### src/rtl/demux_strobe_arbiter.sv
// demux_strobe_arbiter: round-robin sequencer sharing one 74x238 decoder across eight requesters
module demux_strobe_arbiter #(
  parameter int SETUP_CYCLES  = 1,
  parameter int STROBE_CYCLES = 2,
  parameter int HOLD_CYCLES   = 1
) (
  input  logic       clk,
  input  logic       nreset,
  input  logic [7:0] req,
  output logic [2:0] a,
  output logic       g1,
  output logic       ng2a,
  output logic       ng2b,
  output logic [7:0] ack,
  output logic       busy
);
  typedef enum logic [1:0] {IDLE, SETUP, STROBE, HOLD} state_t;
  state_t     r_state, w_next;
  logic [3:0] r_cnt, w_cnt;
  logic [2:0] r_a, r_last, w_a, w_win, w_idx;
  logic [7:0] r_ack, w_ack;
  logic       r_g1, r_busy, w_done;
  always_comb begin
    w_win = r_last;
    w_idx = r_last;
    for (int i = 8; i >= 1; i--) begin
      w_idx = r_last + i[2:0];
      if (req[w_idx]) w_win = w_idx;
    end
  end
  always_comb begin
    w_next = r_state;
    w_cnt  = r_cnt - 4'd1;
    w_a    = r_a;
    w_done = r_cnt == 4'd0;
    case (r_state)
      IDLE: begin
        w_cnt = r_cnt;
        if (req != 8'd0) begin
          w_next = SETUP;
          w_cnt  = 4'(SETUP_CYCLES - 1);
          w_a    = w_win;
        end
      end
      SETUP:  if (w_done) begin w_next = STROBE; w_cnt = 4'(STROBE_CYCLES - 1); end
      STROBE: if (w_done) begin w_next = HOLD;   w_cnt = 4'(HOLD_CYCLES - 1);   end
      default: if (w_done) begin w_next = IDLE;  w_cnt = 4'd0;                  end
    endcase
    w_ack = (w_next == HOLD && w_cnt == 4'd0) ? 8'd1 << w_a : 8'd0;
  end
  always_ff @(posedge clk or negedge nreset) begin
    if (!nreset) begin
      r_state <= IDLE;
      r_cnt   <= 4'd0;
      r_a     <= 3'd0;
      r_last  <= 3'd7;
      r_ack   <= 8'd0;
      r_g1    <= 1'b0;
      r_busy  <= 1'b0;
    end else begin
      r_state <= w_next;
      r_cnt   <= w_cnt;
      r_a     <= w_a;
      r_last  <= (r_state == HOLD && w_done) ? r_a : r_last;
      r_ack   <= w_ack;
      r_g1    <= w_next == STROBE;
      r_busy  <= w_next != IDLE;
    end
  end
  assign a    = r_a;
  assign g1   = r_g1;
  assign ng2a = ~r_g1;
  assign ng2b = ~r_g1;
  assign ack  = r_ack;
  assign busy = r_busy;
endmodule

### config.mk
export PLATFORM = ihp-sg13g2
export DESIGN_NAME = demux_strobe_arbiter
export DESIGN_NICKNAME = d
export VERILOG_FILES = /design/src/rtl/demux_strobe_arbiter.sv
export SDC_FILE = /design/constraint.sdc
export NUM_CORES = 1
export LEC_CHECK = 0
export ABC_CLOCK_PERIOD_IN_PS = 2100
export BUFFER_PORTS_ARGS = -buffer_cell sg13g2_buf_2
export CAP_MARGIN = 20
export CORE_UTILIZATION = 60
export CTS_BUF_LIST = sg13g2_buf_8
export DETAILED_ROUTE_END_ITERATION = 16
export PLACE_DENSITY = 0.83
export SETUP_SLACK_MARGIN = 0.1
export SKIP_LAST_GASP = 1
export SYNTH_ARGS = -nofsm -noshare
export SYNTH_HDL_FRONTEND = slang
export SYNTH_SLANG_ARGS = --single-unit
### constraint.sdc
create_clock -name clk -period 2.1 [get_ports clk]
set_input_delay 0.63 -clock clk [delete_from_list [all_inputs] [get_ports clk]]
set_output_delay 0.63 -clock clk [all_outputs]
set_load 0.02 [all_outputs]
==> metrics.yaml, run 1 <==
io_buffer_count: 24
holdPathEnd: "r_last[1]$_DFFE_PN1P_"
clock_tree.root_cell: "sg13g2_buf_8"
number_of_max_fanout_violations_in_the_final_report: 0
worst_pin_slew_ns: 0.4216
tritoncts.num_buffers: 5
gr-total-overflow: 0
final_util_pct: 67.97
slew-limit-headroom_pct: 83.19
routed_wirelength_um: 6247
clock-sinks: 22
status: "completed"
synth_top_cell_by_area: "sg13g2_dfrbpq_1"
synth.net_count: 213
worst_hold_stages: 1
min-delay-path-class: "register to register"
grt_pass1_vias: 1661
fillerInstances: 262
final_layout_size_suffix_gt1_share_pct: 14.34
final_net_count: 254
post-route-drc-count: 0
clock_latency_ns: 0.14
cts_tree: "done"
wire_per_inst_um: 25.60
grt_start_max_net_pins: 9
endpoint_kind: "register"
worstHoldStart: "a[1]$_DFF_PN0_"
via_count: 1723
number_of_antenna_cells_inserted: 0
floorplan.die.height_um: 108.6
min_period_ns: 1.923
cellPowerDensity_nw_per_um2: 717.7
fp.dieW_um: 108.6
number_of_warning_messages_in_the_yosys_log: 1
biggest_area_contributors_in_the_synthesized_netlist: "sg13g2_dfrbpq_1, sg13g2_mux4_1, sg13g2_mux2_1"
crit_chain: "buf_2, buf_1, mux2_1, mux4_1, mux2_1, a22oi_1, o21ai_1, nor2_2, buf_1, nor3_1"
setup_tns_ns: 0
critical_path.slowest_cell: "sg13g2_mux4_1"
firstDrtPassIters: 4
clk_pin_slew_ns: 0.03
p_int_w: 0.001621
leakagePower_nw: 125.6
detail-route-antenna-nets: 0
finalMaxSlewViolations: 0
ys_ff_latch: 22
worstSetupPathType: "primary input to register"
die-area_um2: 11790
vias_per_cell: 7.061
tapcell.inserted: 0
setup_violations: 0
power_switching_w: 0.0009355
vdd_drop_max_mv: 5.940
reg2reg_to: "ack[3]$_DFF_PN0_"
placeableCoreArea_um2: 5240
htree_levels: 2
combPwrFrac_pct: 56.1
mostFrequentLayoutCells: "sg13g2_buf_2, sg13g2_buf_1, sg13g2_dfrbpq_1, sg13g2_o21ai_1, sg13g2_mux2_1"
crit_arrival_ns: 1.92
floorplan.rows: 19
grt_antenna_before_repair: 0
place.detailed.hpwl_um: 5084
instances_no_fill: 244
final_hold_viol_count: 0
slowest_cell_delay_on_critical_path_ns: 0.27
top_level_ports: 25
area.growth.synth_to_final_pct: 9.604
swShare_pct: 36.60
synthDominantCellAreaShare_pct: 33.17
synthesized_area_per_cell_um2: 16.01
power_frac_seq_pct: 33.1
synth_cell_type_count: 34
r2r-start: "r_last[1]$_DFFE_PN1P_"
postCtsHoldBufs: 0
maxClockFrequency_ghz: 0.5201
fin_skew_ns: 0.001585
placedCellCount: 236
drt_iter0_markers: 211
min_period_over_period_pct: 91.56
netlist_instances: 203
global_route_usage_sum_pct: 7.466
worst_r2r_path_depth: 9
critical_path.startpoint_type: "primary input"
synth.cell_area_um2: 3250
grt_setup_unrepaired: "false"
clk_path_buf_depth: 2
power_frac_clock_pct: 10.7
timing.critical_path.required_ns: 2.10
setup.reg_to_reg.worst_slack_ns: 0.32
gp_congestion: 0.5047
timing.critical_path.fanout_max: 8
floorplan.initialDensity_pct: 62.02
global_route_wire_length_before_repair_um: 10180
postSynth.topFlopCell: "sg13g2_dfrbpq_1"
maxCapViolCount: 0
synth.yosys.seq_area_share_pct: 33.17
-- registers in the layout, indices dropped and copies added (netlist names) --
name / cells
r_last: 3
busy: 1
a: 3
r_cnt: 4
ack: 8
g1: 1
r_state: 2
-- synth_stat cells (all sizes together) (8+ instances only) --
cell type,count
buf,18
dfrbpq,22
inv,11
mux2,14
mux4,9
nand2,10
nand3,8
nor2,13
nor3,13
o21ai,21
-- cells by family (layout without fill, tap and decap cells) --
logic type | Yosys count | in the layout | share of synthesized area, %
AOI/OAI and AO/OA | 42 | 42 | 13.62
xor gates and xnor gates | 4 | 4 | 1.787
buffers and inverters | 29 | 70 | 9.493
DFF | 22 | 22 | 33.17
muxes | 23 | 23 | 18.37
and+or+nand+nor | 83 | 83 | 23.56
-- area by class of cell --
cell class	instances	area [um^2]	share of cell area (%)
Clock buffer	5	117.9	3.311
Clock inverter	2	10.89	0.3057
Inverter	11	67.13	1.885
Multi-Input combinational cell	152	1863	52.32
Sequential cell	22	1078	30.26
Timing Repair Buffer	52	424.6	11.92
-- critical path, delay by kind of cell --
kind	cells	cell delay, ns
AND/OR/NAND/NOR	2	0.19
multiplexers	3	0.58
AO/OA/AOI/OAI	2	0.19
buffers and inverters	3	0.32
-- worst max path at each step --
stage / slack, ns / end / startpoint
floorplan: 0.29 / ack[0]$_DFF_PN0_ / req[3]
global placement: 0.13 / ack[1]$_DFF_PN0_ / req[7]
detailed placement: 0.03 / ack[1]$_DFF_PN0_ / req[2]
CTS: 0.17 / ack[1]$_DFF_PN0_ / req[2]
global route: 0.10 / ack[3]$_DFF_PN0_ / req[2]
finish: 0.18 / ack[3]$_DFF_PN0_ / req[2]
-- through the flow --
step	total power [W]	setup WS (ns)	hold WS [ns]	instance area [um^2]
after detailed placement	0.002253	0.03168	0.3100	3426
after global routing	0.002710	0.1023	0.3449	3562
after floorplan	0.002030	0.2854	0.2905	3250
after CTS	0.002537	0.1670	0.3088	3554
final	0.002556	0.1772	0.3068	3562
after global placement	0.002191	0.1250	0.2906	3426
-- power by group through the flow --
stage	logic (W)	clock network [W]	registers, W
floorplan	0.00117	0	0.000862
global placement	0.00135	0	0.000844
detailed placement	0.00140	0	0.000850
CTS	0.00141	0.000283	0.000847
global route	0.00155	0.000301	0.000861
finish	0.00143	0.000275	0.000847
-- repair_timing --
item                       in CTS  in global routing
setup buffers                   0                  1
gates resized for setup         0                  0
setup endpoints to repair       0                  1
-- per-layer routing --
| metal | wire, um | part of all wire, % | GRT usage, % | vias to the layer above |
|---|---|---|---|---|
| Metal2 | 3222 | 52 | 20.45 | 800 |
| Metal4 | 433 | 6.9 | 0.5255 | 0 |
| Metal5 | 0 | 0 | 0 | - |
| Metal3 | 2592 | 41 | 10.35 | 76 |
| Metal1 | - | - | - | 847 |
Power figures use the tool's default switching activity.
==> inputs of run 2 (changes only) <==
Settings changed: ABC_CLOCK_PERIOD_IN_PS 2100 to 1790.
Clock period 2.1 ns to 1.79 ns, I/O delays scaled along.
==> run 2 against run 1 <==
Worst setup slack got worse by 0.054 ns. Count of clock-buffer cells in the layout did not move. Largest power group unchanged. Cell count rose by 7.0%. Critical endpoint is now ack[6]$_DFF_PN0_. Power rose by 26%. Sequential share of layout area fell by 3.7 points. Wire length rose by 11%.
==> metrics.yaml, run 2 (synthesized netlist as in run 1, its figures left out) <==
via_count: 1836
clk_pin_slew_ns: 0.03
grt_pass1_vias: 1757
holdPathEnd: "r_last[1]$_DFFE_PN1P_"
clk_path_buf_depth: 2
cellPowerDensity_nw_per_um2: 793.0
min_period_ns: 1.667
leakagePower_nw: 111.1
setup.reg_to_reg.worst_slack_ns: 0.19
crit_arrival_ns: 1.67
area.growth.synth_to_final_pct: 24.73
maxCapViolCount: 0
top_level_ports: 25
worst_pin_slew_ns: 0.4316
min_period_over_period_pct: 93.11
detail-route-antenna-nets: 0
mostFrequentLayoutCells: "sg13g2_buf_1, sg13g2_dfrbpq_1, sg13g2_o21ai_1, sg13g2_buf_2, sg13g2_mux2_1"
power.total_w: 0.003215
worst_hold_stages: 1
firstDrtPassIters: 4
clock_latency_ns: 0.14
min-delay-path-class: "register to register"
clock-sinks: 22
fp.dieW_um: 108.6
setup_violations: 0
finalMaxSlewViolations: 0
timing.critical_path.required_ns: 1.80
fin_skew_ns: 0.001907
status: "completed"
htree_levels: 2
worstSetupPathType: "primary input to register"
vdd_drop_max_mv: 6.182
final_layout_size_suffix_gt1_share_pct: 20.69
wl_metal4_um: 714
global_route_usage_sum_pct: 7.725
critical_path.startpoint_type: "primary input"
endpoint_kind: "register"
die-area_um2: 11790
mostFrequentLayoutCell: "sg13g2_buf_1"
detail_route.wirelength.metal2_um: 3508
grt_start_max_net_pins: 9
io_buffer_count: 24
tritoncts.num_buffers: 5
hold_slack_ns: 0.2943
floorplan.rows: 19
placeableCoreArea_um2: 5240
r2r-start: "r_last[1]$_DFFE_PN1P_"
gp_congestion: 0.5518
final_hold_viol_count: 0
grt_setup_unrepaired: "true"
vias_per_cell: 7.034
global_route_wire_length_before_repair_um: 10630
largest_register_ffs: 8
reg2reg_to: "ack[6]$_DFF_PN0_"
maxClockFrequency_ghz: 0.6000
grt_antenna_before_repair: 0
clock_tree.root_cell: "sg13g2_buf_8"
number_of_antenna_cells_inserted: 0
fillerInstances: 208
place.detailed.hpwl_um: 5373
worst_r2r_path_depth: 9
slew-limit-headroom_pct: 82.79
timing.critical_path.fanout_max: 8
routed_wirelength_um: 6918
number_of_max_fanout_violations_in_the_final_report: 0
cts_tree: "done"
worstHoldStart: "a[1]$_DFF_PN0_"
tapcell.inserted: 0
gr-total-overflow: 0
final_net_count: 271
wire_per_inst_um: 26.51
post-route-drc-count: 0
crit_start: "req[0]"
drt_iter0_markers: 196
floorplan.initialDensity_pct: 62.02
floorplan.die.height_um: 108.6
route.metal3.wl_um: 2694
==> run 2: cell count changes in the layout (fill, tap and decap cells not counted), moves of 2 or more <==
cell and delta:
sg13g2_buf_16 +4, sg13g2_nor3_1 -8, sg13g2_buf_2 -6, sg13g2_buf_4 +2
sg13g2_buf_1 +9, sg13g2_nor3_2 +8, sg13g2_buf_8 +8
==> run 2: metrics by stage <==
step,setup slack (ns),setup TNS (ns),cell area [um^2],std cells,utilization (%)
2_1_floorplan,0.1012,0,3257,203,-
5_1_grt,0.06495,0,4053,261,77.35
4_1_cts,0.1005,0,3661,255,69.88
3_3_place_gp,-0.02857,-0.08929,3531,248,67.38
3_5_place_dp,-0.05380,-0.1884,3531,248,67.38
6_report,0.1233,0,4053,261,77.35
==> run 2: metal layers <==
metal	track usage (%)	part of all wire, %	vias up
Metal1	-	-	885
Metal2	21.06	51	833
Metal3	10.53	39	118
Metal4	0.8892	10	0
Metal5	0	0	-
==> run 2: worst max-delay path, cell delays in order <==
cell,delay (ns)
sg13g2_buf_16,0.06
sg13g2_mux4_1,0.21
sg13g2_mux2_1,0.17
sg13g2_nor2_1,0.11
sg13g2_a221oi_1,0.10
sg13g2_mux2_1,0.16
sg13g2_and2_2,0.17
sg13g2_inv_4,0.06
sg13g2_nor3_2,0.10
==> run 2: timing repair <==
| action | CTS | global route |
|---|---|---|
| hold buffers | 0 | 0 |
| setup endpoints to repair | 6 | 9 |
| setup buffers | 0 | 6 |
| pin swaps | 2 | 14 |
| gates resized for setup | 1 | 43 |
==> run 2: worst max path at each step <==
stage,cells after the start,slack (ns),end
6_report,9,0.12,ack[6]$_DFF_PN0_
5_1_grt,8,0.06,ack[6]$_DFF_PN0_
4_1_cts,10,0.10,ack[6]$_DFF_PN0_
3_5_place_dp,10,-0.05,ack[6]$_DFF_PN0_
3_3_place_gp,10,-0.03,ack[6]$_DFF_PN0_
2_1_floorplan,9,0.10,ack[0]$_DFF_PN0_
==> run 2: cell type report <==
| type | count | area, um^2 | area share (%) |
|---|---|---|---|
| Timing Repair Buffer | 69 | 834.6 | 20.59 |
| Sequential cell | 22 | 1078 | 26.59 |
| Inverter | 11 | 70.76 | 1.746 |
| Clock inverter | 2 | 10.89 | 0.2686 |
| Clock buffer | 5 | 117.9 | 2.910 |
| Multi-Input combinational cell | 152 | 1941 | 47.90 |
==> run 2: power breakdown <==
part           switching [W]  internal (W)
Clock               0.000117      0.000209
Sequential         0.0000924      0.000902
Combinational       0.000983      0.000910
